==> src/rtl/fetch_controller_pkg.sv <==
// Shared constants, state encodings and decode helpers for the IF-stage fetch controller.
package fetch_controller_pkg;

  localparam int Num_of_bits      = 16;
  localparam int pc_width         = 32;
  localparam int Num_of_registers = 5;
  localparam int CNT_W            = 16;
  localparam int IMM_FLAG_BIT     = 15;
  localparam int OPCODE_MSB       = 15;
  localparam int OPCODE_LSB       = 11;

  localparam logic [4:0]          HALT_OPCODE = 5'b00001;
  localparam logic [pc_width-1:0] RESET_PC    = '0;
  localparam logic [pc_width-1:0] ADDR_MASK   =
    {{(pc_width-Num_of_registers){1'b0}}, {Num_of_registers{1'b1}}};

  typedef enum logic [1:0] {S_BOOT, S_RUN, S_HALT} state_t;

  typedef enum logic [1:0] {NPC_RESET, NPC_HOLD, NPC_SEQ, NPC_BRANCH} npc_sel_t;

  function automatic logic is_halt(input logic [Num_of_bits-1:0] instr);
    return instr[OPCODE_MSB:OPCODE_LSB] == HALT_OPCODE;
  endfunction

endpackage

==> src/rtl/fetch_controller_if.sv <==
// Memory-side and IF/ID-side signal bundle of the fetch controller.
interface fetch_controller_if;
  import fetch_controller_pkg::*;

  logic                   stall;
  logic                   branch_taken;
  logic [pc_width-1:0]    branch_target;
  logic [Num_of_bits-1:0] mem_instr;
  logic [Num_of_bits-1:0] mem_imm;
  logic [pc_width-1:0]    mem_pc;
  logic [Num_of_bits-1:0] if_instr;
  logic [Num_of_bits-1:0] if_imm;
  logic [pc_width-1:0]    if_pc;
  logic                   if_valid;
  logic                   if_two_word;
  logic                   halted;
  logic                   fault;
  logic [CNT_W-1:0]       fetch_count;

  modport master (
    input  stall, branch_taken, branch_target, mem_instr, mem_imm,
    output mem_pc, if_instr, if_imm, if_pc, if_valid, if_two_word,
           halted, fault, fetch_count
  );

  modport slave (
    output stall, branch_taken, branch_target, mem_instr, mem_imm,
    input  mem_pc, if_instr, if_imm, if_pc, if_valid, if_two_word,
           halted, fault, fetch_count
  );

endinterface

==> src/rtl/fetch_next_pc.sv <==
// Next memory address mux; the result is always folded into the memory depth.
module fetch_next_pc
  import fetch_controller_pkg::*;
(
  input  npc_sel_t            sel,
  input  logic [pc_width-1:0] cur_pc,
  input  logic [pc_width-1:0] branch_target,
  input  logic                two_word,
  output logic [pc_width-1:0] next_pc
);

  logic [pc_width-1:0] raw_pc;

  always_comb begin
    raw_pc = cur_pc;
    case (sel)
      NPC_RESET:  raw_pc = RESET_PC;
      NPC_HOLD:   raw_pc = cur_pc;
      NPC_SEQ:    raw_pc = cur_pc + (two_word ? pc_width'(2) : pc_width'(1));
      NPC_BRANCH: raw_pc = branch_target;
      default:    raw_pc = cur_pc;
    endcase
    next_pc = raw_pc & ADDR_MASK;
  end

endmodule

==> src/rtl/fetch_controller.sv <==
// IF-stage fetch sequencer: boot/run/halt FSM, fault latch and saturating fetch counter.
module fetch_controller
  import fetch_controller_pkg::*;
(
  input  logic               clk,
  input  logic               rst,
  fetch_controller_if.master bus
);

  state_t              state, state_nxt;
  npc_sel_t            npc_sel;
  logic [pc_width-1:0] cur_pc;
  logic [CNT_W-1:0]    fetch_count;
  logic                fault_q;
  logic                two_word;
  logic                valid;
  logic                fault_now;
  logic                accept;

  assign two_word = bus.mem_instr[IMM_FLAG_BIT];
  assign accept   = valid & ~bus.stall;

  fetch_next_pc u_next_pc (
    .sel           (npc_sel),
    .cur_pc        (cur_pc),
    .branch_target (bus.branch_target),
    .two_word      (two_word),
    .next_pc       (bus.mem_pc)
  );

  // cur_pc always follows the issued address so it names the words arriving next cycle.
  always_ff @(posedge clk) begin
    if (rst) begin
      state       <= S_BOOT;
      cur_pc      <= RESET_PC;
      fault_q     <= 1'b0;
      fetch_count <= '0;
    end else begin
      state  <= state_nxt;
      cur_pc <= bus.mem_pc;
      if (fault_now)
        fault_q <= 1'b1;
      if (accept && fetch_count != '1)
        fetch_count <= fetch_count + 1'b1;
    end
  end

  // Priority in run: branch kill, then last-address fault, then stall, then halt/advance.
  always_comb begin
    state_nxt = state;
    npc_sel   = NPC_HOLD;
    valid     = 1'b0;
    fault_now = 1'b0;
    if (rst) begin
      npc_sel = NPC_RESET;
    end else begin
      case (state)
        S_BOOT: begin
          npc_sel   = NPC_RESET;
          state_nxt = S_RUN;
        end
        S_RUN: begin
          if (bus.branch_taken) begin
            npc_sel = NPC_BRANCH;
          end else if (two_word && cur_pc == ADDR_MASK) begin
            fault_now = 1'b1;
            state_nxt = S_HALT;
          end else if (bus.stall) begin
            valid = 1'b1;
          end else begin
            valid   = 1'b1;
            npc_sel = NPC_SEQ;
            if (is_halt(bus.mem_instr))
              state_nxt = S_HALT;
          end
        end
        S_HALT: begin
          if (bus.branch_taken) begin
            npc_sel   = NPC_BRANCH;
            state_nxt = S_RUN;
          end
        end
        default: state_nxt = S_BOOT;
      endcase
    end
  end

  assign bus.if_instr    = bus.mem_instr;
  assign bus.if_imm      = bus.mem_imm;
  assign bus.if_pc       = cur_pc;
  assign bus.if_valid    = valid;
  assign bus.if_two_word = two_word;
  assign bus.halted      = (state == S_HALT) && !rst;
  assign bus.fault       = fault_q;
  assign bus.fetch_count = fetch_count;

endmodule

==> src/flat_wrapper.sv <==
// flat-port wrapper written by rule: the top's interface ports become plain ports
module fetch_controller_flat import fetch_controller_pkg::*;
  (clk, rst, bus_stall, bus_branch_taken, bus_branch_target, bus_mem_instr, bus_mem_imm, bus_mem_pc, bus_if_instr, bus_if_imm, bus_if_pc, bus_if_valid, bus_if_two_word, bus_halted, bus_fault, bus_fetch_count);
  fetch_controller_if bus_i ();
  input  logic clk;
  input  logic rst;
  input wire logic [$bits(bus_i.stall)-1:0] bus_stall;
  input wire logic [$bits(bus_i.branch_taken)-1:0] bus_branch_taken;
  input wire logic [$bits(bus_i.branch_target)-1:0] bus_branch_target;
  input wire logic [$bits(bus_i.mem_instr)-1:0] bus_mem_instr;
  input wire logic [$bits(bus_i.mem_imm)-1:0] bus_mem_imm;
  output wire logic [$bits(bus_i.mem_pc)-1:0] bus_mem_pc;
  output wire logic [$bits(bus_i.if_instr)-1:0] bus_if_instr;
  output wire logic [$bits(bus_i.if_imm)-1:0] bus_if_imm;
  output wire logic [$bits(bus_i.if_pc)-1:0] bus_if_pc;
  output wire logic [$bits(bus_i.if_valid)-1:0] bus_if_valid;
  output wire logic [$bits(bus_i.if_two_word)-1:0] bus_if_two_word;
  output wire logic [$bits(bus_i.halted)-1:0] bus_halted;
  output wire logic [$bits(bus_i.fault)-1:0] bus_fault;
  output wire logic [$bits(bus_i.fetch_count)-1:0] bus_fetch_count;
  assign bus_i.stall = bus_stall;
  assign bus_i.branch_taken = bus_branch_taken;
  assign bus_i.branch_target = bus_branch_target;
  assign bus_i.mem_instr = bus_mem_instr;
  assign bus_i.mem_imm = bus_mem_imm;
  assign bus_mem_pc = bus_i.mem_pc;
  assign bus_if_instr = bus_i.if_instr;
  assign bus_if_imm = bus_i.if_imm;
  assign bus_if_pc = bus_i.if_pc;
  assign bus_if_valid = bus_i.if_valid;
  assign bus_if_two_word = bus_i.if_two_word;
  assign bus_halted = bus_i.halted;
  assign bus_fault = bus_i.fault;
  assign bus_fetch_count = bus_i.fetch_count;
  fetch_controller u_core (.clk(clk), .rst(rst), .bus(bus_i));
endmodule
==> config.mk <==
export PLATFORM = asap7
export DESIGN_NAME = fetch_controller_flat
export DESIGN_NICKNAME = d
export VERILOG_FILES = /design/src/rtl/fetch_controller_pkg.sv /design/src/rtl/fetch_controller_if.sv /design/src/rtl/fetch_next_pc.sv /design/src/rtl/fetch_controller.sv /design/src/flat_wrapper.sv
export SDC_FILE = /design/constraint.sdc
export NUM_CORES = 1
export LEC_CHECK = 0
export BUFFER_PORTS_ARGS = -buffer_cell BUFx2_ASAP7_75t_R
export CORE_AREA = 1 1 7.3 13.7
export CORNER = TC
export DETAILED_ROUTE_END_ITERATION = 8
export DIE_AREA = 0 0 8.3 14.7
export MAX_ROUTING_LAYER = M5
export PLACE_DENSITY = 0.84
export SYNTH_ARGS = -nofsm -noshare
export SYNTH_HDL_FRONTEND = slang
export SYNTH_SLANG_ARGS = --single-unit
==> constraint.sdc <==
# times in ps, capacitances in fF
create_clock -name clk -period 420 [get_ports clk]
set_input_delay 21 -clock clk [delete_from_list [all_inputs] [get_ports clk]]
set_output_delay 21 -clock clk [all_outputs]
set_load 0.5 [all_outputs]
==> run summary, run 1 <==
Initial DRC Count: 33
Leak pwr: 0.02390 uW
Remaining DRCs: 0
Skew-Pair Late Insertion Delay: 53 ps
Nets: 340
Fill cells: 413
Critical path peak fanout: 8
ANT cells: 0
Via/cell ratio: 5.343
GRT Util Overall: 6.955%
Final wirelength: 552 um
DR vias: 1934
Final hold slack: 1.288 ps
CTS tree: done
Die area: 122.0 um2
Pin count of the biggest net entering global routing: 17
Chip width: 8.300 um
Hold WC Path Type: input port to register
Clock root buffer: BUFx4
Min-delay src: bus_branch_taken
Total Neg Setup Slack: 0 ps
Power Dens Cells: 4111 mW/mm2
Worst Hold Depth: 3
Worst-path cell chain: OR4x1 > OR3x1 > NAND2x1 > OAI21x1 > AO21x1 > BUFx2
Rel. slew slack: 68.72%
Crit Path Category: register to primary output
Worst Path Buf+Inv: 1
H-tree depth: 1
GRT overflow: 0
Startpoint Class: register
CP max-delay cell: DFFHQNx1
Remaining antenna violation count: 0
Fmax: 2.820 GHz
RSZ-0062 raised after global routing: no
Status: completed
Final worst slack: 65.38 ps
FF-to-FF path depth: 5
CP arrival: 334 ps
Final setup fails: 0
Reg-to-reg startpoint: u_core.bus.fetch_count[1]
Worst slack, placed: 102.4 ps
Hold EP: u_core.state[1]
Seq/Total Area, Yosys: 26.42%
Setup Skew: 2.655 ps
Highest-count cells in the layout ignoring fill and taps: 54 x TIELOx1, 49 x BUFx2, 30 x INVx1, 24 x DFFHQNx1, 16 x AO21x1
Final estimated routing congestion in global placement: 0.5450
Max capacitance violation total: 0
Post-DP HPWL: 466 um
Port buffer count: 48
Clock Path Buffers: 2
Slew Limit Fails: 0
Crit path time final: 354.6 ps
Synthesized area: 26.49 um2
Max stage delay on crit path: 66 ps
Worst R2R End: u_core.bus.fetch_count[14]
Period utilization: 84.43%
Num CTS Buffers: 3
P&R area growth vs syn: 7.705%
Starting Density: 34.05%
Worst EP required: 399 ps
Commonest non-fill, non-tap cell in the layout: TIELOx1
Synth unique cells: 29
Yosys warning count: 1
Worst Max-Slew Pin Slew: 100.1 ps
Pre-antenna DRT Iters: 4
Mapped Cells: 258
Total power: 117.3 uW
Crit-path leading delay family: simple AND/OR/NAND/NOR gates
Num rows: 46
First-pass GRT wire length: 839 um
Routed wire per std cell: 1.525 um
I/O Pins: 184
Reg-to-reg slack, setup: 99 ps
Worst-path clk slew: 24 ps
Area of the core: 77.80 um2
Total clock sinks: 24
Final Hold Viols: 0
Setup crit end kind: primary output
Vias in the first global route: 1968
Ratio of cells with drive above 1 in the final layout: 31.11%
Mapped Avg Cell Area: 0.1027 um2
Die height: 14.70 um
FF+latch count, synth: 24
Post-CTS sizing: 0
Max VDD drop: 1.224 mV
## synthesized netlist by cell type
| cell | instances | area share [%] |
|---|---|---|
| AND2x2 | 6 | 2.0 |
| AND3x1 | 6 | 2.0 |
| AND4x1 | 1 | 0.39 |
| AO21x1 | 16 | 5.3 |
| AO221x1 | 1 | 0.55 |
| AO22x1 | 1 | 0.50 |
| AO32x1 | 4 | 1.8 |
| AOI211x1 | 1 | 0.66 |
| AOI21x1 | 3 | 1.3 |
| AOI221x1 | 1 | 0.77 |
| BUFx2 | 93 | 26 |
| BUFx6f | 1 | 0.55 |
| DFFHQNx1 | 24 | 26 |
| INVx1 | 30 | 5.0 |
| NAND2x1 | 6 | 2.0 |
| NOR2x1 | 8 | 2.6 |
| NOR3x1 | 1 | 0.61 |
| OA211x2 | 10 | 4.4 |
| OA21x2 | 5 | 1.9 |
| OAI21x1 | 8 | 3.5 |
| OAI22x1 | 1 | 0.55 |
| OR2x2 | 4 | 1.3 |
| OR3x1 | 9 | 3.0 |
| OR4x1 | 9 | 3.5 |
| OR4x2 | 4 | 1.8 |
| OR5x1 | 2 | 0.88 |
| OR5x2 | 1 | 0.50 |
| TIELOx1 | 1 | 0.17 |
| XOR2x2 | 1 | 0.61 |
## sequential cells by signal (all words and copies together) (netlist names)
signal	cells
u_core.state	2
u_core.bus.if_pc	5
u_core.bus.fetch_count	16
u_core.bus.fault	1
## where the power goes
group / internal [uW] / switching, uW
Clock: 13.1 / 19.2
Combinational: 6.65 / 9.05
Sequential: 68.1 / 1.16
Total: 87.9 / 29.4
## layout make-up
class | instances | area [um2] | share of cell area (%)
multi-input combinational | 109 | 11.21 | 39.29
sequential | 24 | 6.998 | 24.53
timing repair buffer | 50 | 3.660 | 12.83
tap | 92 | 2.683 | 9.402
tie | 54 | 2.362 | 8.278
inverter | 30 | 1.312 | 4.599
clock buffer | 3 | 0.3062 | 1.073
## worst max-delay path by stage
stage,from,to,slack (ps),cells after the start
after global placement,u_core.bus.fetch_count[1],u_core.bus.fetch_count[14],104,5
after global routing,u_core.bus.if_pc[0],bus_mem_pc[1],57,6
final,u_core.bus.if_pc[0],bus_mem_pc[0],65,6
after detailed placement,u_core.bus.fetch_count[1],u_core.bus.fetch_count[14],102,5
after CTS,u_core.bus.if_pc[0],bus_mem_pc[2],68,6
after floorplan,u_core.bus.fetch_count[1],u_core.bus.fetch_count[14],118,5
## cells by family (layout without fill, tap and decap cells)
| logic type | count (synthesis) | after routing | share of synthesized area (%) |
|---|---|---|---|
| DFF | 24 | 24 | 26.42 |
| buffers and inverters | 124 | 83 | 31.10 |
| other | 1 | 54 | 0.1651 |
| AOI/OAI and AO/OA | 51 | 51 | 21.24 |
| and+or+nand+nor | 57 | 57 | 20.47 |
| xor gates and xnor gates | 1 | 1 | 0.6054 |
## worst min-delay path: stages
cell     delay (ps)
BUFx2            20
OAI22x1          10
AND2x2           19
## metal layers
metal | wire (um) | vias up | global-route usage (%)
M7 | 0 | - | -
M6 | 0 | 0 | -
M5 | 37 | 0 | 2.404
M4 | 63 | 80 | 2.075
M3 | 273 | 147 | 11.89
M2 | 177 | 959 | 9.416
M1 | - | 748 | -
## timing repair
item,CTS,global route
hold buffers,1,0
hold endpoints to repair,3,0
setup buffers,0,0
setup endpoints to repair,0,0
## metrics by stage
step / util (%) / cells / cell area, um2
final: 36.68 / 362 / 28.53
after global routing: 36.68 / 362 / 28.53
after CTS: 36.68 / 362 / 28.53
after detailed placement: 36.19 / 358 / 28.15
after global placement: 36.19 / 358 / 28.15
after floorplan: - / 311 / 28.81
No activity file was read; power rests on OpenSTA's default activity.
==> run 2, diff against run 1 <==
==> constraint.sdc (replaced) <==
# times in ps, capacitances in fF
create_clock -name clk -period 330 [get_ports clk]
set_input_delay 16.5 -clock clk [delete_from_list [all_inputs] [get_ports clk]]
set_output_delay 16.5 -clock clk [all_outputs]
set_load 0.5 [all_outputs]
==> run 2 against run 1 <==
Net effect: final cell count grew 4.4%; hold slack better by 2.7 ps; clock skew about the same; wire length up 3.6%; sequential power up 27%; non-clock buffer count increased by 15; register-to-register slack got worse by 73 ps; largest cell class unchanged.
==> run summary, run 2 (same netlist as run 1, synthesis figures left out) <==
Reg-to-reg slack, setup: 26 ps (-73 ps)
Final estimated routing congestion in global placement: 0.5430 (-0.37%)
RSZ-0062 raised after global routing: yes
Nets: 355 (+4.4%)
Min-delay src: rst
Crit path time final: 329.4 ps
GRT Util Overall: 7.264% (+0.31 points)
Slew Limit Fails: 0 (unchanged)
Worst slack, placed: 30.82 ps (-71.57 ps)
FF-to-FF path depth: 5 (unchanged)
Max capacitance violation total: 0 (unchanged)
Critical path peak fanout: 5 (-3)
Die height: 14.70 um (unchanged)
Area of the core: 77.80 um2 (unchanged)
ANT cells: 0 (unchanged)
Max VDD drop: 1.614 mV (+32%)
Routed wire per std cell: 1.513 um (-0.76%)
I/O Pins: 184 (unchanged)
Starting Density: 34.05% (unchanged)
Chip width: 8.300 um (unchanged)
Max FFs per register: 16 (unchanged)
Power Dens Cells: 5284 mW/mm2 (+29%)
First-pass GRT wire length: 861 um (+2.6%)
Reg-to-reg startpoint: u_core.bus.fetch_count[7]
CTS tree: done
Register area: 6.998 um2 (unchanged)
Total clock sinks: 24 (unchanged)
Fill cells: 428 (+3.6%)
Vias in the first global route: 2051 (+4.2%)
Startpoint Class: register
Pre-antenna DRT Iters: 3 (-1)
Setup Skew: 2.624 ps (-0.03133 ps)
Rel. slew slack: 77.75% (+9.0 points)
Num rows: 46 (unchanged)
Setup crit end kind: primary output
Hold EP: u_core.bus.fetch_count[9]
Initial DRC Count: 32 (-3.0%)
Pin count of the biggest net entering global routing: 16 (-1)
Skew-Pair Late Insertion Delay: 54 ps (about the same)
Commonest non-fill, non-tap cell in the layout: TIELOx1
Hold WC Path Type: input port to register
P&R area growth vs syn: 13.65%
Final wirelength: 572 um (+3.6%)
Remaining antenna violation count: 0 (unchanged)
Die area: 122.0 um2 (unchanged)
Total Neg Setup Slack: 0 ps (unchanged)
Crit Path Category: register to primary output
Port buffer count: 48 (unchanged)
Worst Max-Slew Pin Slew: 71.19 ps (-28.92 ps)
Via/cell ratio: 5.222 (-2.3%)
Ratio of cells with drive above 1 in the final layout: 36.01% (+4.9 points)
Worst R2R End: u_core.bus.fetch_count[14]
GRT overflow: 0 (unchanged)
Status: completed
Reg with most FFs: u_core.bus.fetch_count
Fmax: 3.035 GHz
Leak pwr: 0.02683 uW (+12%)
Num CTS Buffers: 3 (unchanged)
Final Hold Viols: 0 (unchanged)
Worst EP required: 314 ps (-86 ps)
Highest-count cells in the layout ignoring fill and taps: 54 x TIELOx1, 49 x BUFx2, 30 x INVx1, 24 x DFFHQNx1
Remaining DRCs: 0 (unchanged)
Final setup fails: 0 (unchanged)
Area of the multi-input gates: 11.36 um2 (+1.3%)
CP max-delay cell: DFFHQNx1
CP arrival: 313 ps (-21 ps)
DR vias: 1974 (+2.1%)
Clock Path Buffers: 2 (unchanged)
Worst-path clk slew: 25 ps (about the same)
Worst Hold Depth: 3 (unchanged)
H-tree depth: 1 (unchanged)
Post-DP HPWL: 471.4 um (+1.2%)
Period utilization: 99.83%
Max stage delay on crit path: 60 ps (-6 ps)
Final worst slack: 0.5577 ps (-64.83 ps)
Clock root buffer: BUFx4
Worst-path cell chain: OR4x1 > OR3x2 > AO221x2 > OAI21x1 > AO21x1 > BUFx3
run 2: worst max-delay path, delay by kind of cell, from the launching register on:
family                 cells  cell delay (ps)
AND/OR/NAND/NOR            2               92
buffers and inverters      1               16
flip-flops                 1               60
AO/OA/AOI/OAI              3               89
run 2: cell type report:
type                       count  share of cell area, %
tie                           54                  7.845
inverter                      30                  4.358
sequential                    24                  23.24
timing repair buffer          65                  16.51
multi-input combinational    109                  37.72
clock buffer                   4                  1.404
tap                           92                  8.910
run 2: timing repair:
action	4_1_cts	5_1_grt
setup buffers	3	1
pin swaps	2	8
endpoints found under the hold margin	8	1
resized for setup	3	6
hold buffers	5	1
setup endpoints to repair	5	5
run 2: where the power goes:
part	total, uW	internal, uW	switching, uW
Sequential	87.7	86.7	1.02
Combinational	22.8	10.3	12.5
Clock	48.6	22.1	26.5
run 2: per-stage QoR:
stage | total power, uW | utilization, % | instance area, um2 | hold slack (ps) | std cells
2_1_floorplan | 120.9 | - | 28.81 | 28.62 | 311
3_3_place_gp | 111.4 | 36.86 | 28.68 | 33.01 | 364
3_5_place_dp | 111.7 | 36.86 | 28.68 | 33.01 | 364
4_1_cts | 158.9 | 38.32 | 29.82 | 0.7904 | 376
5_1_grt | 163.9 | 38.70 | 30.11 | 4.195 | 378
6_report | 159.1 | 38.70 | 30.11 | 3.956 | 378
run 2: worst max-delay path by stage:
stage	startpoint	to	slack, ps	cells after the start
2_1_floorplan	u_core.bus.fetch_count[1]	u_core.bus.fetch_count[14]	28	5
4_1_cts	u_core.bus.if_pc[2]	bus_mem_pc[0]	0.2	6
3_5_place_dp	u_core.bus.fetch_count[1]	u_core.bus.fetch_count[14]	31	5
5_1_grt	u_core.bus.if_pc[2]	bus_mem_pc[1]	-6	6
6_report	u_core.bus.if_pc[2]	bus_mem_pc[2]	0.6	6
3_3_place_gp	u_core.bus.fetch_count[7]	u_core.bus.fetch_count[14]	32	5
run 2: metal layers:
metal  wire (um)  global-route usage [%]  up-vias
M2           181                   9.686      950
M7             0                       -        -
M4            64                   2.178       83
M3           288                   12.46      162
M1             -                       -      779
M6             0                       -        0
M5            38                   2.613        0
==> run 3, diff against run 2 <==
--- a/config.mk
+++ b/config.mk
@@ -6,10 +6,11 @@
 export NUM_CORES = 1
 export LEC_CHECK = 0
 export BUFFER_PORTS_ARGS = -buffer_cell BUFx2_ASAP7_75t_R
-export CORE_AREA = 1 1 7.3 13.7
+export CORE_AREA = 0.5 0.5 6.8 13.2
 export CORNER = TC
+export CTS_BUF_LIST = BUFx4_ASAP7_75t_R BUFx8_ASAP7_75t_R
 export DETAILED_ROUTE_END_ITERATION = 8
-export DIE_AREA = 0 0 8.3 14.7
+export DIE_AREA = 0 0 7.3 13.7
 export MAX_ROUTING_LAYER = M5
 export PLACE_DENSITY = 0.84
 export SYNTH_ARGS = -nofsm -noshare
==> run 3 against run 2 <==
Net effect: the run now ends with setup timing unresolved; clock power down 5.1%; final area is 0.39% lower; core utilization up 0.19 points; largest cell class unchanged; worst setup slack worse by 1.9 ps; non-clock buffer count shrank 1; total power is 1.9% lower; register-to-register slack barely moved; clock-buffer cell count fell by 1; final cell count is 0.26% lower; sequential share of layout area grew 0.090 points; fmax down 0.58%; combinational power decreased by 3%; largest power group unchanged.
==> run summary, run 3 (same netlist as run 1, synthesis figures left out) <==
Highest-count cells in the layout ignoring fill and taps: 54 x TIELOx1, 48 x BUFx2, 30 x INVx1, 24 x DFFHQNx1
Worst-path cell chain: OR4x1 > OR3x2 > AO221x2 > OAI21x1 > AO21x1 > BUFx3
Fmax: 3.018 GHz (-0.58%)
Final estimated routing congestion in global placement: 0.5612 (+3.4%)
Max capacitance violation total: 0 (unchanged)
Final Hold Viols: 0 (unchanged)
Failing checks: setup timing
Max VDD drop: 1.651 mV (+2.2%)
Num CTS Buffers: 3 (unchanged)
Vias in the first global route: 1901 (-7.3%)
I/O Pins: 184 (unchanged)
Max stage delay on crit path: 65 ps (+5 ps)
Int Power: 114.7 uW (-3.7%)
Worst R2R End: u_core.bus.fetch_count[14]
Switching part of the total: 26.54% (+1.4 points)
Starting Density: 34.35% (+0.30 points)
Total power: 156.1 uW (-1.9%)
Crit Path Category: register to primary output
Worst EP required: 314 ps (about the same)
Critical path capture point: bus_mem_pc[0]
M4 GRT Util: 1.265% (-0.91 points)
First-pass GRT wire length: 764 um (-11%)
Commonest non-fill, non-tap cell in the layout: TIELOx1
Max FFs per register: 16 (unchanged)
Clock root buffer: BUFx4
DR vias: 2019 (+2.3%)
Routed wire per std cell: 1.268 um (-16%)
GR M3 Demand/Resource: 9.994% (-2.5 points)
Leak pwr: 0.02670 uW (-0.48%)
Final setup fails: 3 (+3)
Post-DP HPWL: 379.3 um (-20%)
Placement Cell Area: 28.68 um2 (unchanged)
CP arrival: 315 ps (+2 ps)
Hold WC Path Type: input port to register
Area of the multi-input gates: 11.36 um2 (unchanged)
Critical path peak fanout: 5 (unchanged)
Startpoint Class: register
Final worst slack: -1.374 ps (-1.932 ps)
Final instance area: 29.99 um2 (-0.39%)
Pin count of the biggest net entering global routing: 16 (unchanged)
Sw power: 41.43 uW (+3.5%)
Num rows: 46 (unchanged)
Fill cells: 407 (-4.9%)
Ratio of cells with drive above 1 in the final layout: 35.79% (-0.22 points)
Reg-to-reg startpoint: u_core.bus.fetch_count[7]
Clock Path Buffers: 2 (unchanged)
Area of the core: 77.13 um2 (-0.86%)
Flop pwr share: 56.2% (+1.1 points)
Nets: 354 (-0.28%)
Total clock sinks: 24 (unchanged)
GRT Util Overall: 7.485% (+0.22 points)
Crit path time final: 331.4 ps (+1.932 ps)
Initial DRC Count: 13 (-59%)
CP Launch Point: u_core.bus.if_pc[0]
H-tree depth: 1 (unchanged)
Reg with most FFs: u_core.bus.fetch_count
ANT cells: 0 (unchanged)
Status: complete, but fails checks
Clock power frac: 29.5% (-1.1 points)
Power Dens Cells: 5205 mW/mm2 (-1.5%)
CP max-delay cell: DFFHQNx1
CTS tree: done
Combinational group share of total power: 14.2% (about the same)
Worst Max-Slew Pin Slew: 66.34 ps (-4.848 ps)
Chip width: 7.300 um (-12%)
Rel. slew slack: 79.27% (+1.5 points)
Die area: 100.0 um2 (-18%)
Remaining antenna violation count: 0 (unchanged)
FF-to-FF path depth: 5 (unchanged)
Top Usage Layer GRT: M2
Skew-Pair Late Insertion Delay: 54 ps (about the same)
Slew Limit Fails: 0 (unchanged)
Port buffer count: 48 (unchanged)
Worst-path clk slew: 26 ps (about the same)
Setup crit end kind: primary output
Reg-to-reg slack, setup: 27 ps (about the same)
Min-delay src: bus_branch_target[0]
Pre-antenna DRT Iters: 4 (+1)
P&R area growth vs syn: 13.21%
RSZ-0062 raised after global routing: yes
GRT M2 Usage: 14.16% (+4.5 points)
Die height: 13.70 um (-6.8%)
Via/cell ratio: 5.355 (+2.6%)
GRT overflow: 0 (unchanged)
Period utilization: 100.4% (+0.59 points)
Total Neg Setup Slack: -2.709 ps (-2.709 ps)
Register area: 6.998 um2 (unchanged)
Remaining DRCs: 0 (unchanged)
Final wirelength: 478 um (-16%)
Setup Skew: 2.906 ps (+0.2821 ps)
run 3: worst min path at each step:
stage | end | slack [ps] | cells after the start
after floorplan | u_core.state[1] | 29 | 2
final | u_core.bus.if_pc[0] | 1 | 3
after global routing | u_core.bus.if_pc[0] | 0.6 | 3
after global placement | bus_if_imm[0] | 33 | 0
after CTS | u_core.bus.if_pc[0] | 1 | 3
after detailed placement | bus_if_imm[0] | 33 | 0
run 3: stage by stage:
stage | worst slack (ps) | utilization [%] | cells | hold WS, ps
finish | -1.374 | 38.88 | 377 | 1.194
global route | -10.07 | 38.88 | 377 | 0.6412
CTS | -3.228 | 38.66 | 375 | 1.022
detailed placement | 32.27 | 37.18 | 364 | 33.01
global placement | 32.36 | 37.18 | 364 | 33.01
floorplan | 27.60 | - | 311 | 28.62
run 3: power groups by stage:
stage	clock network, uW	registers (uW)	logic (uW)
floorplan	0	91.1	29.7
global placement	0	91.5	19.8
detailed placement	0	91.5	20.0
CTS	46.4	87.8	21.5
global route	49.4	87.8	23.8
finish	46.1	87.8	22.2
run 3: what timing repair did:
item	in CTS	in global routing
setup buffers	2	2
endpoints found under the setup margin	5	5
resized for setup	9	0
hold endpoints to repair	8	0
pin swaps	8	3
hold buffers	5	0
run 3: routing by layer:
| metal | wire length, um | up-vias |
|---|---|---|
| M7 | 0 | - |
| M6 | 0 | 0 |
| M5 | 34 | 0 |
| M4 | 57 | 96 |
| M3 | 198 | 159 |
| M2 | 188 | 987 |
| M1 | - | 777 |
run 3: critical path, delay by kind of cell, from the launching register on:
family	cells	cell delay [ps]
buf+inv	1	17
simple gates	2	88
compound gates	3	89
flops	1	65
run 3: final cells by class:
class                      instances  share of cell area, %
tap                               92                  8.945
multi-input combinational        109                  37.87
sequential                        24                  23.33
tie                               54                  7.876
inverter                          30                  4.375
timing repair buffer              64                  16.33
clock buffer                       3                  1.021
clock inverter                     1                 0.2431
